This run uses the ASAP7 PDK with modified .lib files. The gates' delay, capacitance and power values were changed, so the results differ from those of the original ASAP7. The other PDK files (.lef, .gds, wire RC) are unchanged.

**src/rtl/cpu_seq_ctrl.sv**
```systemverilog
// rtl/cpu_seq_ctrl.sv - multicycle fetch/decode/mem/write-back sequencer
// Bus wait-state handshakes, ACK timeout and single-level interrupt entry.
module cpu_seq_ctrl #(
  parameter int ACK_TIMEOUT = 15
) (
  input  logic       clk,
  input  logic       rst,
  input  logic       ACKI_n,
  input  logic       ACKD_n,
  input  logic [2:0] OINT_n,
  input  logic       is_load,
  input  logic       is_store,
  input  logic       reg_write_req,
  input  logic       int_ret,
  output logic       ireq,
  output logic       ir_load,
  output logic       pc_we,
  output logic       pc_vec_sel,
  output logic       rf_we,
  output logic       MREQ,
  output logic       WRITE,
  output logic       IACK_n,
  output logic [2:0] int_level,
  output logic       bus_err,
  output logic [2:0] state
);

  localparam int CW = (ACK_TIMEOUT > 0) ? $clog2(ACK_TIMEOUT + 1) : 1;
  localparam bit TO_EN = (ACK_TIMEOUT > 0);
  localparam logic [CW-1:0] LAST = TO_EN ? CW'(ACK_TIMEOUT - 1) : '0;

  typedef enum logic [2:0] {
    S_IDLE   = 3'd0,
    S_FETCH  = 3'd1,
    S_DECODE = 3'd2,
    S_MEM    = 3'd3,
    S_WB     = 3'd4,
    S_INT    = 3'd5,
    S_ERR    = 3'd6
  } state_t;

  state_t        cur, nxt;
  logic [CW-1:0] cnt, cnt_nxt;
  logic          int_en, int_en_nxt;
  logic [2:0]    lvl_nxt;

  always_ff @(posedge clk or negedge rst) begin
    if (!rst) begin
      cur       <= S_IDLE;
      cnt       <= '0;
      int_en    <= 1'b1;
      int_level <= 3'b000;
    end else begin
      cur       <= nxt;
      cnt       <= cnt_nxt;
      int_en    <= int_en_nxt;
      int_level <= lvl_nxt;
    end
  end

  always_comb begin
    nxt        = cur;
    cnt_nxt    = cnt;
    int_en_nxt = int_en;
    lvl_nxt    = int_level;
    ireq       = 1'b0;
    ir_load    = 1'b0;
    pc_we      = 1'b0;
    pc_vec_sel = 1'b0;
    rf_we      = 1'b0;
    MREQ       = 1'b0;
    WRITE      = 1'b0;
    IACK_n     = 1'b1;
    bus_err    = 1'b0;
    case (cur)
      S_IDLE: begin
        nxt     = S_FETCH;
        cnt_nxt = '0;
      end
      S_FETCH: begin
        ireq    = 1'b1;
        ir_load = ~ACKI_n;
        if (!ACKI_n)                  nxt = S_DECODE;
        else if (TO_EN && cnt == LAST) nxt = S_ERR;
        else                          cnt_nxt = cnt + CW'(1);
      end
      S_DECODE: begin
        if (is_load || is_store) begin
          nxt     = S_MEM;
          cnt_nxt = '0;
        end else begin
          nxt = S_WB;
        end
      end
      S_MEM: begin
        MREQ  = 1'b1;
        WRITE = is_store;
        if (!ACKD_n)                  nxt = S_WB;
        else if (TO_EN && cnt == LAST) nxt = S_ERR;
        else                          cnt_nxt = cnt + CW'(1);
      end
      S_WB: begin
        pc_we = 1'b1;
        rf_we = reg_write_req & ~is_store;
        if (int_ret) int_en_nxt = 1'b1;
        // Interrupt decision uses int_en as it stood before this int_ret.
        if (OINT_n != 3'b111 && int_en) begin
          nxt = S_INT;
        end else begin
          nxt     = S_FETCH;
          cnt_nxt = '0;
        end
      end
      S_INT: begin
        IACK_n     = 1'b0;
        pc_we      = 1'b1;
        pc_vec_sel = 1'b1;
        lvl_nxt    = ~OINT_n;
        int_en_nxt = 1'b0;
        nxt        = S_FETCH;
        cnt_nxt    = '0;
      end
      S_ERR: begin
        bus_err = 1'b1;
      end
      default: nxt = S_IDLE;
    endcase
  end

  assign state = cur;

endmodule

```
**config.mk**
```make
export PLATFORM = asap7
export DESIGN_NAME = cpu_seq_ctrl
export DESIGN_NICKNAME = d
export VERILOG_FILES = /design/src/rtl/cpu_seq_ctrl.sv
export SDC_FILE = /design/constraint.sdc
export NUM_CORES = 1
export LEC_CHECK = 0
export ABC_CLOCK_PERIOD_IN_PS = 755
export BUFFER_PORTS_ARGS = -buffer_cell BUFx2_ASAP7_75t_R
export CAP_MARGIN = 20
export CORE_AREA = 2 2 6.6 6.8
export CORNER = TC
export CTS_BUF_LIST = BUFx8_ASAP7_75t_R
export CTS_CLUSTER_DIAMETER = 5
export DETAILED_ROUTE_END_ITERATION = 10
export DIE_AREA = 0 0 8.6 8.8
export PLACE_DENSITY = 0.8
export SLEW_MARGIN = 0
export SYNTH_ARGS = -nofsm -noshare
export SYNTH_HDL_FRONTEND = slang
export SYNTH_SLANG_ARGS = --single-unit
export TC_NLDM_LIB_FILES = /design/modified/asap7sc7p5t_AO_RVT_TT_nldm_211120.lib /design/modified/asap7sc7p5t_INVBUF_RVT_TT_nldm_220122.lib /design/modified/asap7sc7p5t_OA_RVT_TT_nldm_211120.lib /design/modified/asap7sc7p5t_SIMPLE_RVT_TT_nldm_211120.lib /design/modified/asap7sc7p5t_SEQ_RVT_TT_nldm_220123.lib
export TNS_END_PERCENT = 100
```
**constraint.sdc**
```tcl
# times in ps, capacitances in fF
create_clock -name clk -period 755 [get_ports clk]
set_input_delay 0 -clock clk [delete_from_list [all_inputs] [get_ports clk]]
set_output_delay 0 -clock clk [all_outputs]
set_load 1 [all_outputs]
```
**asap7_excerpts/config.mk**
```make
# Some lines of asap7/config.mk
# A value set with ?= is a default, which the design's own settings replace.
export DONT_USE_CELLS          = *x1p*_ASAP7* *xp*_ASAP7*
export DONT_USE_CELLS          += SDF* ICG*
export MIN_ROUTING_LAYER       ?= M2
export MIN_CLK_ROUTING_LAYER   ?= M4
export MAX_ROUTING_LAYER       ?= M7
```
**asap7_excerpts/tech.lef**
```lef
# Some lines of asap7/lef/asap7_tech_1x_201209.lef
LAYER M1
  TYPE ROUTING ;
  DIRECTION VERTICAL ;
  PITCH 0.036 ;
  WIDTH 0.018 ;
END M1
LAYER M2
  TYPE ROUTING ;
  DIRECTION HORIZONTAL ;
  WIDTH 0.018 ;
  PITCH 0.045 0.036 ;
END M2
LAYER M3
  TYPE ROUTING ;
  DIRECTION VERTICAL ;
  PITCH 0.036 ;
  WIDTH 0.018 ;
END M3
LAYER M4
  TYPE ROUTING ;
  DIRECTION HORIZONTAL ;
  PITCH 0.048 ;
  WIDTH 0.024 ;
END M4
LAYER M5
  TYPE ROUTING ;
  DIRECTION VERTICAL ;
  PITCH 0.048 ;
  WIDTH 0.024 ;
END M5
LAYER M6
  TYPE ROUTING ;
  DIRECTION HORIZONTAL ;
  PITCH 0.064 ;
  WIDTH 0.032 ;
END M6
LAYER M7
  TYPE ROUTING ;
  DIRECTION VERTICAL ;
  PITCH 0.064 ;
  WIDTH 0.032 ;
  TYPE ROUTING ;
  DIRECTION VERTICAL ;
END M7
# Some lines of asap7/lef/asap7sc7p5t_28_R_1x_220121a.lef
SITE asap7sc7p5t
  CLASS CORE ;
  SIZE 0.054 BY 0.270 ;
END asap7sc7p5t
```
**asap7_excerpts/setRC.tcl**
```tcl
# Some lines of asap7/setRC.tcl
# kohm/um and fF/um, for estimates until the routed wires are extracted.
set_layer_rc -layer M2 -resistance 4.62311E-02 -capacitance 1.84542E-01
set_layer_rc -layer M3 -resistance 3.63251E-02 -capacitance 1.53955E-01
set_layer_rc -layer M4 -resistance 2.03083E-02 -capacitance 1.89434E-01
set_layer_rc -layer M5 -resistance 1.93005E-02 -capacitance 1.71593E-01
set_layer_rc -layer M6 -resistance 1.18619E-02 -capacitance 1.76146E-01
set_layer_rc -layer M7 -resistance 1.25311E-02 -capacitance 1.47030E-01
set_wire_rc -signal -resistance 3.23151E-02 -capacitance 1.73323E-01
set_wire_rc -clock -resistance 5.13971E-02 -capacitance 1.44549E-01
```
**asap7_excerpts/modified/cells.lib**
```liberty
/* modified .lib: these are not the original PDK's values */
/* Excerpt of the modified library that the flow read. Cells: for some kinds of gate, the type with
   the most total area after synthesis (run 1). Some cells of the worst setup path after layout (run
   1) are included. Delay tables are given for some arcs of that path, cut to the rows and columns
   near its slews and loads. Of an arc's conditions, only those that set its delay on the path are
   kept. The other tables are samples, cut to their first index points. Units and nominal
   conditions, the same in each file, are given once. Other cells, attributes and tables are
   omitted. */
/* /design/modified/asap7sc7p5t_AO_RVT_TT_nldm_211120.lib (modified) */
library (asap7sc7p5t_AO_RVT_TT_nldm_211120) {
  delay_model : table_lookup;
  capacitive_load_unit (1,ff);
  leakage_power_unit : "1pW";
  time_unit : "1ps";
  voltage_unit : "1V";
  nom_voltage : 0.7;
  lu_table_template (delay_template_7x7_x1) {
    variable_1 : input_net_transition;
    variable_2 : total_output_net_capacitance;
  }
  cell (AO21x1_ASAP7_75t_R) {
    area : 0.08748;
    leakage_power () {
      value : 133.466;
    }
    pin (Y) {
      direction : output;
      function : "(A1 * A2) + (B)";
      max_capacitance : 46.08;
      timing () {
        related_pin : "A1";
        timing_sense : positive_unate;
        timing_type : combinational;
        cell_rise (delay_template_7x7_x1) {
          index_1 ("5, 10");
          index_2 ("0.72, 1.44");
          values ( \
            "13.7994, 16.5078", \
            "14.7163, 17.4234" \
          );
        }
      }
    }
    pin (A1) {
      direction : input;
      capacitance : 0.733953;
      rise_capacitance : 0.733953;
      fall_capacitance : 0.722672;
    }
    pin (A2) {
      direction : input;
      capacitance : 0.752426;
      rise_capacitance : 0.752426;
      fall_capacitance : 0.751885;
    }
    pin (B) {
      direction : input;
      capacitance : 0.753373;
      rise_capacitance : 0.745153;
      fall_capacitance : 0.753373;
    }
  }
}
/* /design/modified/asap7sc7p5t_INVBUF_RVT_TT_nldm_220122.lib (modified) */
library (asap7sc7p5t_INVBUF_RVT_TT_nldm_211120) {
  lu_table_template (delay_template_7x7_x1) {
    variable_1 : input_net_transition;
    variable_2 : total_output_net_capacitance;
  }
  cell (BUFx12f_ASAP7_75t_R) {
    area : 0.26244;
    leakage_power () {
      value : 556.611;
    }
    pin (Y) {
      direction : output;
      function : "A";
      max_capacitance : 368.64;
      timing () {
        related_pin : "A";
        timing_sense : positive_unate;
        timing_type : combinational;
        cell_rise (delay_template_7x7_x1) {
          index_1 ("5, 10, 20");
          index_2 ("5.76, 11.52");
          values ( \
            "10.7822, 12.6204", \
            "12.0423, 13.8784", \
            "14.3377, 16.165" \
          );
        }
      }
    }
    pin (A) {
      direction : input;
      capacitance : 2.85831;
      rise_capacitance : 2.85831;
      fall_capacitance : 2.85652;
    }
  }
  cell (INVx11_ASAP7_75t_R) {
    area : 0.18954;
    pin (Y) {
      direction : output;
      function : "!A";
      max_capacitance : 368.64;
      timing () {
        related_pin : "A";
        timing_sense : negative_unate;
        timing_type : combinational;
        cell_fall (delay_template_7x7_x1) {
          index_1 ("80, 160");
          index_2 ("5.76, 11.52, 23.04");
          values ( \
            "17.8462, 24.1518, 33.5975", \
            "22.6103, 31.3676, 44.5392" \
          );
        }
      }
    }
    pin (A) {
      direction : input;
      capacitance : 7.97937;
      rise_capacitance : 7.97937;
      fall_capacitance : 7.97032;
    }
  }
  cell (INVx1_ASAP7_75t_R) {
    area : 0.04374;
    leakage_power () {
      value : 46.5545;
    }
    pin (Y) {
      direction : output;
      function : "!A";
      max_capacitance : 46.08;
    }
    pin (A) {
      direction : input;
      capacitance : 0.781109;
      rise_capacitance : 0.781109;
      fall_capacitance : 0.780755;
    }
  }
}
/* /design/modified/asap7sc7p5t_OA_RVT_TT_nldm_211120.lib (modified) */
library (asap7sc7p5t_OA_RVT_TT_nldm_211120) {
  lu_table_template (delay_template_7x7_x1) {
    variable_1 : input_net_transition;
    variable_2 : total_output_net_capacitance;
  }
  power_lut_template (power_template_7x7_x1) {
    variable_1 : input_transition_time;
    variable_2 : total_output_net_capacitance;
  }
  cell (OA211x2_ASAP7_75t_R) {
    area : 0.11664;
    leakage_power () {
      value : 87.1453;
    }
    pin (Y) {
      direction : output;
      function : "(A1 * B * C) + (A2 * B * C)";
      max_capacitance : 92.16;
      timing () {
        related_pin : "C";
        timing_sense : positive_unate;
        timing_type : combinational;
        when : "(A1 * A2 * B)";
        cell_fall (delay_template_7x7_x1) {
          index_1 ("20, 40");
          index_2 ("1.44, 2.88");
          values ( \
            "40.4198, 44.331", \
            "47.783, 51.6884" \
          );
        }
      }
      internal_power () {
        related_pin : "C";
        when : "(!A1 * A2 * B)";
        rise_power (power_template_7x7_x1) {
          index_1 ("5, 10");
          index_2 ("1.44, 2.88");
          values ( \
            "0.189749, 0.195982", \
            "0.187762, 0.194135" \
          );
        }
      }
    }
    pin (A1) {
      direction : input;
      capacitance : 0.683329;
      rise_capacitance : 0.676372;
      fall_capacitance : 0.683329;
    }
    pin (A2) {
      direction : input;
      capacitance : 0.723671;
      rise_capacitance : 0.723311;
      fall_capacitance : 0.723671;
    }
    pin (B) {
      direction : input;
      capacitance : 0.551337;
      rise_capacitance : 0.551337;
      fall_capacitance : 0.542569;
    }
    pin (C) {
      direction : input;
      capacitance : 0.566236;
      rise_capacitance : 0.566236;
      fall_capacitance : 0.554198;
    }
  }
  cell (OA33x2_ASAP7_75t_R) {
    area : 0.1458;
    pin (Y) {
      direction : output;
      function : "(A1 * B1) + (A1 * B2) + (A1 * B3) + (A2 * B1) + (A2 * B2) + (A2 * B3) + (A3 * B1) + (A3 * B2) + (A3 * B3)";
      max_capacitance : 92.16;
      timing () {
        related_pin : "A2";
        timing_sense : positive_unate;
        timing_type : combinational;
        when : "(!A1 * !A3 * B1 * B2 * !B3)";
        cell_fall (delay_template_7x7_x1) {
          index_1 ("10, 20");
          index_2 ("2.88, 5.76");
          values ( \
            "44.1076, 50.8845", \
            "46.462, 53.2367" \
          );
        }
      }
    }
    pin (A1) {
      direction : input;
      capacitance : 0.722054;
      rise_capacitance : 0.720527;
      fall_capacitance : 0.722054;
    }
    pin (A2) {
      direction : input;
      capacitance : 0.680162;
      rise_capacitance : 0.679927;
      fall_capacitance : 0.680162;
    }
    pin (A3) {
      direction : input;
      capacitance : 0.770617;
      rise_capacitance : 0.770617;
      fall_capacitance : 0.759255;
    }
    pin (B1) {
      direction : input;
      capacitance : 0.768407;
      rise_capacitance : 0.759086;
      fall_capacitance : 0.768407;
    }
    pin (B2) {
      direction : input;
      capacitance : 0.741268;
      rise_capacitance : 0.732378;
      fall_capacitance : 0.741268;
    }
    pin (B3) {
      direction : input;
      capacitance : 0.819095;
      rise_capacitance : 0.819095;
      fall_capacitance : 0.81908;
    }
  }
  cell (OAI22x1_ASAP7_75t_R) {
    area : 0.1458;
    pin (Y) {
      direction : output;
      function : "(!A1 * !A2) + (!B1 * !B2)";
      max_capacitance : 46.08;
      timing () {
        related_pin : "A2";
        timing_sense : negative_unate;
        timing_type : combinational;
        when : "(!A1 * B1 * !B2)";
        cell_rise (delay_template_7x7_x1) {
          index_1 ("10, 20, 40");
          index_2 ("0.72, 1.44, 2.88");
          values ( \
            "11.2041, 14.1092, 19.719", \
            "14.0966, 17.123, 22.7051", \
            "18.0865, 22.1979, 28.985" \
          );
        }
      }
    }
    pin (A1) {
      direction : input;
      capacitance : 1.49838;
      rise_capacitance : 1.47591;
      fall_capacitance : 1.49838;
    }
    pin (A2) {
      direction : input;
      capacitance : 1.69148;
      rise_capacitance : 1.69148;
      fall_capacitance : 1.68881;
    }
    pin (B1) {
      direction : input;
      capacitance : 1.37025;
      rise_capacitance : 1.3679;
      fall_capacitance : 1.37025;
    }
    pin (B2) {
      direction : input;
      capacitance : 1.57051;
      rise_capacitance : 1.57051;
      fall_capacitance : 1.54882;
    }
  }
}
/* /design/modified/asap7sc7p5t_SIMPLE_RVT_TT_nldm_211120.lib (modified) */
library (asap7sc7p5t_SIMPLE_RVT_TT_nldm_211120) {
  lu_table_template (delay_template_7x7_x1) {
    variable_1 : input_net_transition;
    variable_2 : total_output_net_capacitance;
  }
  power_lut_template (power_template_7x7_x1) {
    variable_1 : input_transition_time;
    variable_2 : total_output_net_capacitance;
  }
  cell (AND2x2_ASAP7_75t_R) {
    area : 0.08748;
    leakage_power () {
      value : 148.288;
    }
    pin (Y) {
      direction : output;
      function : "(A * B)";
      max_capacitance : 92.16;
      timing () {
        related_pin : "A";
        timing_sense : positive_unate;
        timing_type : combinational;
        cell_rise (delay_template_7x7_x1) {
          index_1 ("5, 10");
          index_2 ("1.44, 2.88");
          values ( \
            "22.7611, 26.9582", \
            "24.1799, 28.3643" \
          );
        }
      }
    }
    pin (A) {
      direction : input;
      capacitance : 0.671823;
      rise_capacitance : 0.671823;
      fall_capacitance : 0.653443;
    }
    pin (B) {
      direction : input;
      capacitance : 0.731588;
      rise_capacitance : 0.731175;
      fall_capacitance : 0.731588;
    }
  }
  cell (NAND2x1_ASAP7_75t_R) {
    area : 0.08748;
    leakage_power () {
      value : 75.7255;
    }
    pin (Y) {
      direction : output;
      function : "(!A) + (!B)";
      max_capacitance : 46.08;
      timing () {
        related_pin : "A";
        timing_sense : negative_unate;
        timing_type : combinational;
        cell_rise (delay_template_7x7_x1) {
          index_1 ("5, 10");
          index_2 ("0.72, 1.44, 2.88");
          values ( \
            "8.30168, 10.673, 15.2982", \
            "9.674, 12.1232, 16.733" \
          );
        }
      }
      internal_power () {
        related_pin : "B";
        rise_power (power_template_7x7_x1) {
          index_1 ("5, 10");
          index_2 ("0.72, 1.44");
          values ( \
            "0.158994, 0.165319", \
            "0.152739, 0.157694" \
          );
        }
      }
    }
    pin (A) {
      direction : input;
      capacitance : 1.30704;
      rise_capacitance : 1.30704;
      fall_capacitance : 1.25924;
    }
    pin (B) {
      direction : input;
      capacitance : 1.30724;
      rise_capacitance : 1.30527;
      fall_capacitance : 1.30724;
    }
  }
  cell (NOR2x1_ASAP7_75t_R) {
    area : 0.08748;
    leakage_power () {
      value : 54.1614;
    }
    pin (Y) {
      direction : output;
      function : "(!A * !B)";
      max_capacitance : 46.08;
      timing () {
        related_pin : "A";
        timing_sense : negative_unate;
        timing_type : combinational;
        cell_rise (delay_template_7x7_x1) {
          index_1 ("5, 10, 20");
          index_2 ("0.72, 1.44");
          values ( \
            "6.83716, 8.90402", \
            "7.94484, 10.028", \
            "9.70351, 12.0216" \
          );
        }
      }
    }
    pin (A) {
      direction : input;
      capacitance : 1.02139;
      rise_capacitance : 0.983018;
      fall_capacitance : 1.02139;
    }
    pin (B) {
      direction : input;
      capacitance : 1.03752;
      rise_capacitance : 1.03752;
      fall_capacitance : 1.035;
    }
  }
  cell (OR3x1_ASAP7_75t_R) {
    area : 0.08748;
    leakage_power () {
      value : 83.9685;
    }
    pin (Y) {
      direction : output;
      function : "(A) + (B) + (C)";
      max_capacitance : 46.08;
      timing () {
        related_pin : "C";
        timing_sense : positive_unate;
        timing_type : combinational;
        cell_fall (delay_template_7x7_x1) {
          index_1 ("20, 40, 80");
          index_2 ("0.72, 1.44, 2.88");
          values ( \
            "39.888, 44.4855, 52.0703", \
            "44.6085, 49.2513, 56.8886", \
            "51.3677, 56.2077, 64.1102" \
          );
        }
      }
    }
    pin (A) {
      direction : input;
      capacitance : 0.66249;
      rise_capacitance : 0.66249;
      fall_capacitance : 0.660141;
    }
    pin (B) {
      direction : input;
      capacitance : 0.619429;
      rise_capacitance : 0.606752;
      fall_capacitance : 0.619429;
    }
    pin (C) {
      direction : input;
      capacitance : 0.61975;
      rise_capacitance : 0.60589;
      fall_capacitance : 0.61975;
    }
  }
  cell (TIEHIx1_ASAP7_75t_R) {
    area : 0.04374;
    leakage_power () {
      value : 0.491026;
    }
    pin (H) {
      direction : output;
      function : "1";
    }
  }
}
/* /design/modified/asap7sc7p5t_SEQ_RVT_TT_nldm_220123.lib (modified) */
library (asap7sc7p5t_SEQ_RVT_TT_nldm_220123) {
  lu_table_template (delay_template_7x7) {
    variable_1 : input_net_transition;
    variable_2 : total_output_net_capacitance;
  }
  power_lut_template (passive_power_template_7x1) {
    variable_1 : input_transition_time;
  }
  cell (DFFASRHQNx1_ASAP7_75t_R) {
    area : 0.37908;
    leakage_power () {
      value : 239.501;
    }
    pin (QN) {
      direction : output;
      function : "IQN";
      max_capacitance : 46.08;
      timing () {
        related_pin : "CLK";
        timing_sense : non_unate;
        timing_type : rising_edge;
        cell_rise (delay_template_7x7) {
          index_1 ("5, 10");
          index_2 ("11.52, 23.04");
          values ( \
            "100.285, 144.909", \
            "101.963, 146.586" \
          );
        }
      }
    }
    pin (CLK) {
      direction : input;
      capacitance : 0.55085;
      rise_capacitance : 0.55085;
      fall_capacitance : 0.548704;
      internal_power () {
        when : "(!D * !RESETN * !SETN * !QN)";
        rise_power (passive_power_template_7x1) {
          index_1 ("5, 10");
          values ( \
            "0.259004, 0.256185" \
          );
        }
      }
    }
    pin (D) {
      direction : input;
      capacitance : 0.668398;
      rise_capacitance : 0.668398;
      fall_capacitance : 0.664918;
    }
    pin (RESETN) {
      direction : input;
      capacitance : 0.88035;
      rise_capacitance : 0.88035;
      fall_capacitance : 0.877416;
    }
    pin (SETN) {
      direction : input;
      capacitance : 1.28455;
      rise_capacitance : 1.28192;
      fall_capacitance : 1.28455;
    }
    ff (IQN,IQNN) {
      clear : "!SETN";
      clocked_on : "CLK";
      next_state : "!D";
      preset : "!RESETN";
    }
  }
}
```
Results with the modified .lib:
After elaboration in Yosys (flattened, before gate mapping)
Index checks and enable logic that the tools add are counted.
Storage, ports and cells
  output and inout port bits: 15
  RAM bits: 0
  bits in read-only memories: 0
  bits in registers: 11
  memories kept: 0
  bits in latches: 0
  logic and storage cells: 54
Cells by class
  equal/unequal tests: 13
  multiply operators: 0
  muxes and demuxes: 23
  divide/modulo/power cells: 0
  $lt $le $gt $ge: 0
  bitwise logic cells: 4
  $add $sub $neg: 1
  shift-type cells: 0
  reductions and logical operators: 9
Operators with widths (number)
  two-way mux 4 bit: 5
  case mux 4 bit (5 select lines): 1
  case mux 3 bit (6 select lines): 1
  two-way mux 3 bit: 5
  two-way mux 1 bit: 10
  inequality test 2 bit, second input constant: 5
  == test 3 bit, second input constant: 3
  == test 3 x 2 -> 1 bit, second input constant: 2
  AND reduction 5 bit: 1
  nonzero test 5 bit: 1
  adder 4 x 1 -> 4 bit, second input constant: 1
  == test 4 bit, second input constant: 1
  OR reduction 2 bit: 2
  == test 3 x 1 -> 1 bit, second input constant: 1
  logical NOT 3 bit: 1
  inequality test 3 bit, second input constant: 1
  NOT 3 bit: 1
  NOT 1 bit: 2
  case mux 1 bit (2 select lines): 1
  AND reduction 2 bit: 1
  nonzero test 2 bit: 1
  AND 1 bit: 1
  logical AND 1 bit: 1
  logical OR 1 bit: 1

Longest topological paths before layout
Gate-level depths: netlist (run 1).
  depth in word-level cells: 4
  gate-level depth with buffers: 6
  depth with buffers taken out: 5

Worst setup path before layout (run 1)
Ideal clock, no wire load.
  path type: flip-flop to flip-flop
  start: register cur[1] (netlist: state[1])
  end: register cnt[2]
  arrival time: 228.7 ps
  path slack: 499.0 ps
  stages on the path, launching flop included: 7
  path buffers: 1
  cell sequence: DFFASRHQNx1 -> BUFx12f -> INVx11 -> OR3x1 -> OA33x2 -> OA211x2 -> OAI22x1
Between the ends
  longest elaborated chain between the ends: 4
Ends and longest elaborated chain
  from (decl): RTL line 42  | state_t cur, nxt;
  from (signal assigned): RTL line 54  | cur <= nxt;
  == test 3 bit or logical NOT 3 bit (tied branches): RTL line 75  | case (cur)
  OR reduction 2 bit (no source line)
  nonzero test 5 bit (no source line)
  AND reduction 5 bit (no source line)
  to (signal assigned): RTL line 55  | cnt <= cnt_nxt;
  to (decl): RTL line 43  | logic [CW-1:0] cnt, cnt_nxt;
Parallel ways exist; a longest one is shown, timed or not.
A chain may end at the register's enable or synchronous reset.

Worst setup path after layout (run 1)
Ends and elaborated chain as after synthesis.

Cells and area after synthesis (run 1), for the excerpt's cell types
Instances and area
  DFFASRHQNx1: number 11, area 4.170 um^2
  NAND2x1: number 9, area 0.787 um^2
  OA211x2: number 5, area 0.583 um^2
  INVx1: number 9, area 0.394 um^2
  AND2x2: number 4, area 0.350 um^2
  OR3x1: number 4, area 0.350 um^2
  OAI22x1: number 2, area 0.292 um^2
  AO21x1: number 3, area 0.262 um^2
  BUFx12f: number 1, area 0.262 um^2
  NOR2x1: number 3, area 0.262 um^2
  INVx11: number 1, area 0.190 um^2
  OA33x2: number 1, area 0.146 um^2
  TIEHIx1: number 1, area 0.044 um^2
  other types (16): number 27, area 3.018 um^2
  total: number 81, area 11.110 um^2

Worst setup path after layout (run 1), arc by arc
Extracted parasitics: loads include the wires, and delays are computed at the effective capacitance, not at the whole load.
Start of the path
  path type: flip-flop to flip-flop
  launch clock arrival: 29.9 ps
Arc by arc
  DFFASRHQNx1: arc CLK -> QN, transitions rise -> rise, input wire delay 0.0 ps, slew at the input 8.5 ps, output load 16.29 fF, cell delay 119.3 ps
  INVx11: arc A -> Y, transitions rise -> fall, input wire delay 1.1 ps, slew at the input 153.7 ps, output load 7.39 fF, cell delay 24.4 ps
  OR3x1: arc C -> Y, transitions fall -> fall, input wire delay 0.6 ps, slew at the input 33.9 ps, output load 0.85 fF, cell delay 44.0 ps
  OA33x2: arc A2 -> Y, transitions fall -> fall, input wire delay 0.1 ps, slew at the input 18.6 ps, output load 3.89 fF, cell delay 48.4 ps
  OA211x2: arc C -> Y, transitions fall -> fall, input wire delay 0.2 ps, slew at the input 27.0 ps, output load 1.79 fF, cell delay 43.9 ps
  OAI22x1: arc A2 -> Y, transitions fall -> rise, input wire delay 0.1 ps, slew at the input 16.0 ps, output load 0.84 fF, cell delay 13.4 ps
End of the path
  arrival time: 325.5 ps
  required time: 764.3 ps
  path slack: 438.8 ps

Results with the modified .lib:
==> results of run 1 <==
## layout by cell type, fill, tap and decap left out, drive strengths merged
cell type and count:
AND2 4, AND3 5, AND4 1, AO21 3
AOI21 2, AOI211 1, BUF 37, DFFASRHQN 11
INV 15, NAND2 9, NAND3 1, NOR2 3
OA21 5, OA211 5, OA22 1, OA33 1
OAI21 3, OAI22 2, OR3 5, OR4 1
TIEHI 11
## power groups by stage
stage	clock, mW	combinational [mW]	sequential, mW
2_1_floorplan	0	0.0679	0.0331
3_3_place_gp	0	0.0684	0.0426
3_5_place_dp	0	0.0689	0.0428
4_1_cts	0.0157	0.0699	0.0427
5_1_grt	0.0164	0.0730	0.0436
6_report	0.0156	0.0694	0.0427
## synth_stat cells, drive strengths merged (2+ instances only)
cell type  count
AND2           4
AND3           5
AO21           3
AOI21          2
BUF            3
DFFASRHQN     11
INV           14
NAND2          9
NOR2           3
OA21           5
OA211          5
OAI21          3
OAI22          2
OR3            5
## kinds of logic after synthesis
logic type	count (synthesis)	share of synthesized area, %
and+or+nand+nor	29	25.3
AOI/OAI and AO/OA	23	24.3
buffers and inverters	17	12.5
DFF	11	37.5
other	1	0.394
## metrics by stage
stage / utilization (%) / power [mW]
after floorplan: - / 0.101
after global placement: 66.6 / 0.111
after detailed placement: 66.6 / 0.112
after CTS: 72.5 / 0.128
after global routing: 72.5 / 0.133
final: 72.5 / 0.128
## registers in the layout, indices dropped and copies added (netlist names)
register and cells:
cnt 4, int_en 1, int_level 3, state 3
## final cells by class
cell class	count	area, µm²	share of cell area (%)
sequential	11	4.17	27.6
clock inverter	1	0.0437	0.290
inverter	14	0.889	5.89
timing repair buffer	34	2.48	16.4
multi-input combinational	52	5.51	36.5
tap	34	0.991	6.57
tie	11	0.481	3.19
clock buffer	3	0.525	3.48
## routing by layer
metal,part of all wire (%),up-vias
M4,7.7,22
M3,51,62
M6,0,0
M1,-,352
M5,8.5,0
M7,0,-
M2,32,489
## path summary, 6_finish.rpt
kind                                start            to  slack [ps]  cells after the start
min in group asynchronous             rst  int_level[2]          11                      5
worst min-delay path            OINT_n[2]  int_level[2]           2                      4
worst min register to register     int_en        int_en          61                      1
max in group asynchronous             rst        int_en         714                      5
worst max-delay path             state[1]        cnt[2]         439                      5
worst max register to register   state[1]        cnt[2]         439                      5
## critical path, stage by stage (launching register included)
cell,delay [ps]
DFFASRHQNx1,119
INVx11,24
OR3x1,44
OA33x2,48
OA211x2,44
OAI22x1,13
==> metrics.csv, run 1 <==
metric;value;unit
largest net degree at the start of global routing;12;
worst path arrival time;326;ps
vias in the first global route;917;
fin. max-slew vios;0;
Synth Register Bits;11;
first-pass GRT wire length;438;µm
Clock Tree Buf Depth;2;
status;finished, final reports clean;
DRC;0;
Ports;26;
Total Wirelength;260;µm
share of layout cells above drive strength 1;49.2;%
Fill cells;112;
Setup Crit Path Kind;reg2reg;
grt ovf;0;
M4 wire len;20;µm
Die X;8.60;µm
setup TNS;0;ps
Tot GR Track Use;4.46;%
FFs w/ async S/R, synth;100;%
# port buffers;25;
Switch Pwr;63.9;µW
CTS resizes;0;
vias per inst;5.78;
Synth Warn #;1;
GR Util M3;9.07;%
Worst IR Drop VDD;0.00397;V
initial core utilization;53.4;%
row cnt;17;
dpl cells;147;
Cell Area, Placed;13.9;µm²
synthesized area;11.1;µm²
Clock H-tree levels;1;
worst skew pair latency;30;ps
combinational share of power;54.4;%
dominant cell type by area after synthesis;DFFASRHQNx1;
switching fraction of total power;50.0;%
Root Buffer;BUFx8;
Clk network pwr share;12.2;%
syn_area_per_cell;0.137;µm²
ANT cells;0;
M2 Use GR;8.94;%
CTS buffer count;3;
register share of total power;33.4;%
RSZ-0062 raised after global routing;no;
post-DP HPWL;201;µm
sequential area share after synthesis;37.5;%
slew margin rel.;52.0;%
Max Freq;3160;MHz
worst-path fanout max;9;
post-cts hold buffer count;9;
initial DRC count;30;
Via Count;925;
crit path time final;316;ps
# Max-Cap Violations;0;
Final period util;41.9;%
CP startpoint kind;flip-flop;
Worst Hold Slack;1.61;ps
Hold Path Class;in2reg;
post-CTS setup buffer count;0;
WL/cell;1.63;µm
routability-driven placement congestion ratio;0.488;
# nets final;138;
LEAKAGE;8.49;nW
die area;75.7;µm²
Worst Tran Pin Value;154;ps
Final Worst Setup Slack;439;ps
Mapped Cells;81;
P per Cell Area;8460;nW/µm²
Placeable Area;20.8;µm²
CTS tree;done;
top_reg_cell synth;DFFASRHQNx1;
gr busiest metal;M3;
routed length on M3;132;µm
top cell type's share of synthesized area;37.5;%
non-filler cells, final;160;
CTS Sinks;11;
Int Power;63.8;µW
final instance area;15.1;µm²
clk slew on worst S/H paths;9;ps
drt pass-1 iters;3;
final setup fails;0;
Area Overhead vs Synth;35.8;%
worst endpoint required time;764;ps
Die Y;8.80;µm
final setup skew;0.915;ps
M2 Wirelength;84;µm
Antenna Nets Post-Route;0;
Critical Path Sink Type;flip-flop;
number of distinct library cells after synthesis;29;
GR Util M4;0.845;%
Final Hold Viols;0;
Placement Setup Slack;439;ps
Synth area leaders;DFFASRHQNx1 (38%), NAND2x1 (7.1%), OA211x2 (5.2%);
(Power assumes the default switching activity.)
==> inputs of run 2 (changes only) <==
ABC_CLOCK_PERIOD_IN_PS = 310   (was 755)
CORE_AREA = 2 2 6.7 6.9   (was 2 2 6.6 6.8)
DIE_AREA = 0 0 8.7 8.9   (was 0 0 8.6 8.8)
PLACE_DENSITY = 0.77   (was 0.8)
clock period = 310 ps   (was 755 ps; I/O delays follow)
Results with the modified .lib:
==> run 2 against run 1 <==
Effect of this change: setup slack worse by 400 ps; largest cell class unchanged; utilization decreased by 0.39 points; global-route usage fell by 0.063 points; die area is 2.3% higher; sequential power up 96%; register-to-register slack worse by 400 ps; non-clock buffer count grew 3; fmax up 18%; routed wire length unchanged; clock power grew to 2.5 times the previous value; clock-buffer cell count stayed put; cell area up 1.8%.
==> metrics.csv, run 2 (synthesis gave the netlist of run 1 again) <==
metric;value;unit;change
post-CTS setup buffer count;0;;unchanged
switching fraction of total power;50.2;%;was 50.0%
CP startpoint kind;flip-flop;;unchanged
Clock H-tree levels;1;;unchanged
die area;77.4;µm²;was 75.7 µm²
WL/cell;1.60;µm;was 1.63 µm
R2R Setup Slk;41;ps;was 439 ps
status;finished, final reports clean;;unchanged
Setup Crit Path Kind;reg2reg;;unchanged
Final period util;86.7;%;was 41.9%
LEAKAGE;8.77;nW;was 8.49 nW
CTS tree;done;;unchanged
# Max-Cap Violations;0;;unchanged
Clock Tree Buf Depth;2;;unchanged
Max Freq;3720;MHz;was 3160 MHz
Hold Path Class;in2reg;;unchanged
max reg flops;4;;unchanged
largest net degree at the start of global routing;12;;unchanged
Placement Setup Slack;44.3;ps;was 439 ps
crit path time final;269;ps;was 316 ps
post-cts hold buffer count;9;;unchanged
Final Worst Setup Slack;41.4;ps;was 439 ps
final setup fails;0;;unchanged
Area Overhead vs Synth;38.3;%;was 35.8%
worst skew pair latency;30;ps;about the same
vias in the first global route;933;;was 917
# nets final;141;;was 138
CTS Sinks;11;;unchanged
routability-driven placement congestion ratio;0.494;;was 0.488
ANT cells;0;;unchanged
Antenna Nets Post-Route;0;;unchanged
initial core utilization;52.1;%;was 53.4%
worst endpoint required time;323;ps;was 764 ps
CTS resizes;0;;unchanged
first-pass GRT wire length;441;µm;was 438 µm
final setup skew;1.13;ps;was 0.915 ps
post-DP HPWL;206;µm;was 201 µm
Switch Pwr;159;µW;was 63.9 µW
clk slew on worst S/H paths;9;ps;about the same
Via Count;934;;was 925
Total Wirelength;260;µm;unchanged
Largest Register;cnt;;unchanged
vias per inst;5.73;;was 5.78
Placeable Area;21.3;µm²;was 20.8 µm²
Int Power;158;µW;was 63.8 µW
grt ovf;0;;unchanged
Clk network pwr share;12.5;%;was 12.2%
fin. max-slew vios;0;;unchanged
initial DRC count;89;;was 30
Final Util;72.1;%;was 72.5%
worst-path fanout max;4;;was 9
Critical Path Sink Type;flip-flop;;unchanged
Cell Area, Placed;14.1;µm²;was 13.9 µm²
combinational share of power;61.1;%;was 54.4%
share of layout cells above drive strength 1;51.2;%;was 49.2%
Root Buffer;BUFx8;;unchanged
Worst Tran Pin Value;60.7;ps;was 154 ps
slew margin rel.;81.0;%;was 52.0%
DRC;0;;unchanged
drt pass-1 iters;2;;was 3
# port buffers;25;;unchanged
Final Hold Viols;0;;unchanged
register share of total power;26.5;%;was 33.4%
commonest non-fill, non-tap cell in the layout;BUFx2;;unchanged
CTS buffer count;3;;unchanged
RSZ-0062 raised after global routing;no;;unchanged
Tot GR Track Use;4.40;%;was 4.46%
Die X;8.70;µm;was 8.60 µm
worst path arrival time;282;ps;was 326 ps
Die Y;8.90;µm;was 8.80 µm
setup TNS;0;ps;unchanged
Worst IR Drop VDD;0.00803;V;was 0.00397 V
row cnt;17;;unchanged
Ports;26;;unchanged
most frequent cells in the layout;BUFx2 (34), DFFASRHQNx1 (11), TIEHIx1 (11), INVx1 (9), NAND2x1 (9);;was BUFx2 (34), DFFASRHQNx1 (11), TIEHIx1 (11), INVx1 (10), NAND2x1 (9)
P per Cell Area;20600;nW/µm²;was 8460 nW/µm²
final instance area;15.4;µm²;was 15.1 µm²
Power, Total;316;µW;was 128 µW
-- run 2: changes by cell type in the layout (fill, tap and decap cells not counted) --
cell / before / now
BUFx3: 0 / 3
INVx1: 10 / 9
INVx2: 2 / 3
-- run 2: power groups by stage --
stage / combinational, mW / clock (mW) / sequential (mW)
after floorplan: 0.165 / 0 / 0.0805
after global placement: 0.190 / 0 / 0.0843
after detailed placement: 0.192 / 0 / 0.0845
after CTS: 0.195 / 0.0401 / 0.0839
after global routing: 0.203 / 0.0413 / 0.0848
final: 0.193 / 0.0394 / 0.0837
-- run 2: stage by stage --
stage / hold WS, ps / std cells
final: 1.25 / 163
after global routing: 1.85 / 163
after CTS: 1.35 / 163
after detailed placement: -0.698 / 150
after global placement: -0.701 / 150
after floorplan: -25.9 / 91
-- run 2: final timing paths --
kind,start,to,cells past startpoint
worst max-delay path,cnt[0],state[1],5
worst min-delay path,OINT_n[0],int_level[0],4
worst max register to register,cnt[0],state[1],5
worst min register to register,int_en,int_en,1
max in group asynchronous,rst,int_en,5
min in group asynchronous,rst,int_level[2],5
-- run 2: routing by layer --
layer | track usage (%) | wire length (µm) | up-vias
M1 | - | - | 358
M2 | 7.78 | 82 | 489
M3 | 9.56 | 133 | 65
M4 | 1.20 | 21 | 22
M5 | 2.80 | 23 | 0
M6 | 0 | 0 | 0
M7 | 0 | 0 | -
-- run 2: final cells by class --
class	instances	area [µm²]
clock buffer	3	0.525
clock inverter	1	0.0583
fill	128	5.95
inverter	14	0.889
multi-input combinational	52	5.51
sequential	11	4.17
tap	34	0.991
tie	11	0.481
timing repair buffer	37	2.74
-- run 2: worst max-delay path, cell delays in order (launching register included) --
cell         delay [ps]
DFFASRHQNx1          75
INVx2                27
OR4x2                76
OA211x2              42
OAI21x1              13
AO21x1               16
==> inputs of run 3 (changes only) <==
RECOVER_POWER = 100   (was default)
Results with the modified .lib:
==> run 3 against run 2 <==
Effect of this change: utilization fell by 0.41 points; combinational power barely moved; sequential share of layout area grew 0.16 points; first-iteration DRC count decreased by 6.7%; cell area decreased by 0.57%; power down 0.74%; sequential power about the same; cell count unchanged; critical path depth stayed put; critical path type unchanged; critical endpoint unchanged; largest cell class unchanged; largest power group unchanged; highest routed layer unchanged.
==> metrics.csv, run 3 (synthesis gave the netlist of run 1 again) <==
metric;value;unit;change
status;finished, final reports clean;;unchanged
CTS tree;done;;unchanged
CP max-delay cell;OR4x1;;was OR4x2
grt ovf;0;;unchanged
slew margin rel.;67.5;%;was 81.0%
CTS resizes;0;;unchanged
die area;77.4;µm²;unchanged
Area Overhead vs Synth;37.5;%;was 38.3%
clk slew on worst S/H paths;9;ps;about the same
register share of total power;26.6;%;was 26.5%
vias in the first global route;933;;unchanged
P per Cell Area;20600;nW/µm²;about the same
Worst IR Drop VDD;0.00796;V;was 0.00803 V
row cnt;17;;unchanged
Setup Crit Path Kind;reg2reg;;unchanged
RSZ-0062 raised after global routing;no;;unchanged
Root Buffer;BUFx8;;unchanged
initial core utilization;52.1;%;unchanged
Placeable Area;21.3;µm²;unchanged
max reg flops;4;;unchanged
dpl cells;150;;unchanged
WL/cell;1.60;µm;unchanged
combinational share of power;60.9;%;was 61.1%
Tot GR Track Use;4.40;%;unchanged
Fill cells;131;;was 128
non-filler cells, final;163;;unchanged
CP startpoint kind;flip-flop;;unchanged
Final Util;71.7;%;was 72.1%
initial DRC count;83;;was 89
# nets final;141;;unchanged
final setup fails;0;;unchanged
final instance area;15.3;µm²;was 15.4 µm²
# port buffers;25;;unchanged
Worst Tran Pin Value;104;ps;was 60.7 ps
Hold Path Class;in2reg;;unchanged
largest net degree at the start of global routing;12;;unchanged
routed length on M3;136;µm;was 133 µm
Final Hold Viols;0;;unchanged
share of layout cells above drive strength 1;48.8;%;was 51.2%
ANT cells;0;;unchanged
final setup skew;1.16;ps;was 1.13 ps
Power, Total;314;µW;was 316 µW
# Max-Cap Violations;0;;unchanged
Clock Tree Buf Depth;2;;unchanged
Int Power;157;µW;was 158 µW
Largest delay share family, worst path;simple AND/OR/NAND/NOR gates;;unchanged
crit path time final;275;ps;was 269 ps
sum of buffers and inverters on the critical path;1;;unchanged
worst skew pair latency;30;ps;about the same
Final period util;88.9;%;was 86.7%
Crit path largest cell delay;78;ps;was 76 ps
Largest Register;cnt;;unchanged
Clk network pwr share;12.5;%;about the same
most frequent cells in the layout;BUFx2 (36), INVx1 (11), DFFASRHQNx1 (11), TIEHIx1 (11), NAND2x1 (9);;was BUFx2 (34), DFFASRHQNx1 (11), TIEHIx1 (11), INVx1 (9), NAND2x1 (9)
fin. max-slew vios;0;;unchanged
Die X;8.70;µm;unchanged
M4 wire len;19;µm;was 21 µm
worst endpoint required time;323;ps;about the same
CTS Sinks;11;;unchanged
Antenna Nets Post-Route;0;;unchanged
Cell Area, Placed;14.1;µm²;unchanged
Ports;26;;unchanged
Via Count;931;;was 934
worst-path cell chain;INVx2 > OR4x1 > OA211x2 > OAI21x1 > AO21x1;;was INVx2 > OR4x2 > OA211x2 > OAI21x1 > AO21x1
commonest non-fill, non-tap cell in the layout;BUFx2;;unchanged
DRC;0;;unchanged
worst path arrival time;289;ps;was 282 ps
LEAKAGE;8.55;nW;was 8.77 nW
setup TNS;0;ps;unchanged
post-CTS setup buffer count;0;;unchanged
switching fraction of total power;50.1;%;was 50.2%
Critical Path Sink Type;flip-flop;;unchanged
CTS buffer count;3;;unchanged
worst-path fanout max;4;;unchanged
post-cts hold buffer count;9;;unchanged
M2 Wirelength;81;µm;was 82 µm
routability-driven placement congestion ratio;0.494;;unchanged
Switch Pwr;157;µW;was 159 µW
Total Wirelength;260;µm;unchanged
post-DP HPWL;206;µm;unchanged
vias per inst;5.71;;was 5.73
drt pass-1 iters;2;;unchanged
Clock H-tree levels;1;;unchanged
Die Y;8.90;µm;unchanged
first-pass GRT wire length;441;µm;unchanged
Max Freq;3630;MHz;was 3720 MHz
## run 3: worst paths after layout
| kind | startpoint | end | slack, ps | cells past startpoint |
|---|---|---|---|---|
| min in group asynchronous | rst | int_level[2] | 12 | 5 |
| worst max-delay path | cnt[0] | state[1] | 35 | 5 |
| worst min register to register | int_en | int_en | 60 | 1 |
| worst max register to register | cnt[0] | state[1] | 35 | 5 |
| worst min-delay path | OINT_n[2] | int_level[2] | 1 | 4 |
| max in group asynchronous | rst | int_en | 268 | 5 |
## run 3: metrics by stage
step           worst slack, ps  hold WS, ps
2_1_floorplan             54.0        -25.9
3_3_place_gp              45.1       -0.701
3_5_place_dp              44.3       -0.698
4_1_cts                   43.1         1.35
5_1_grt                   30.5         1.85
6_report                  34.5         1.32
## run 3: layout make-up
class / instances / area [µm²] / area share (%)
Clock buffer: 3 / 0.525 / 3.44
Multi-Input combinational cell: 52 / 5.50 / 36.0
Tap cell: 34 / 0.991 / 6.49
Tie cell: 11 / 0.481 / 3.15
Clock inverter: 1 / 0.0583 / 0.382
Sequential cell: 11 / 4.17 / 27.3
Inverter: 14 / 0.846 / 5.53
Timing Repair Buffer: 37 / 2.71 / 17.7
## run 3: per-layer routing
layer,track usage (%),up-vias,share of wire [%]
M7,0,-,0
M6,0,0,0
M5,2.80,0,8.5
M4,1.20,22,7.3
M3,9.56,64,52
M2,7.78,487,31
M1,-,358,-
## run 3: tightest hold or removal path, delay by kind of cell
| kind | cells | cell delay (ps) |
|---|---|---|
| buf+inv | 2 | 22 |
| simple gates | 1 | 7 |
| compound gates | 1 | 15 |
## run 3: power groups by stage
stage                     combinational (mW)  clock (mW)  sequential (mW)
after global routing                   0.201      0.0413           0.0847
after floorplan                        0.165           0           0.0805
after global placement                 0.190           0           0.0843
after detailed placement               0.192           0           0.0845
final                                  0.191      0.0393           0.0836
after CTS                              0.195      0.0401           0.0839
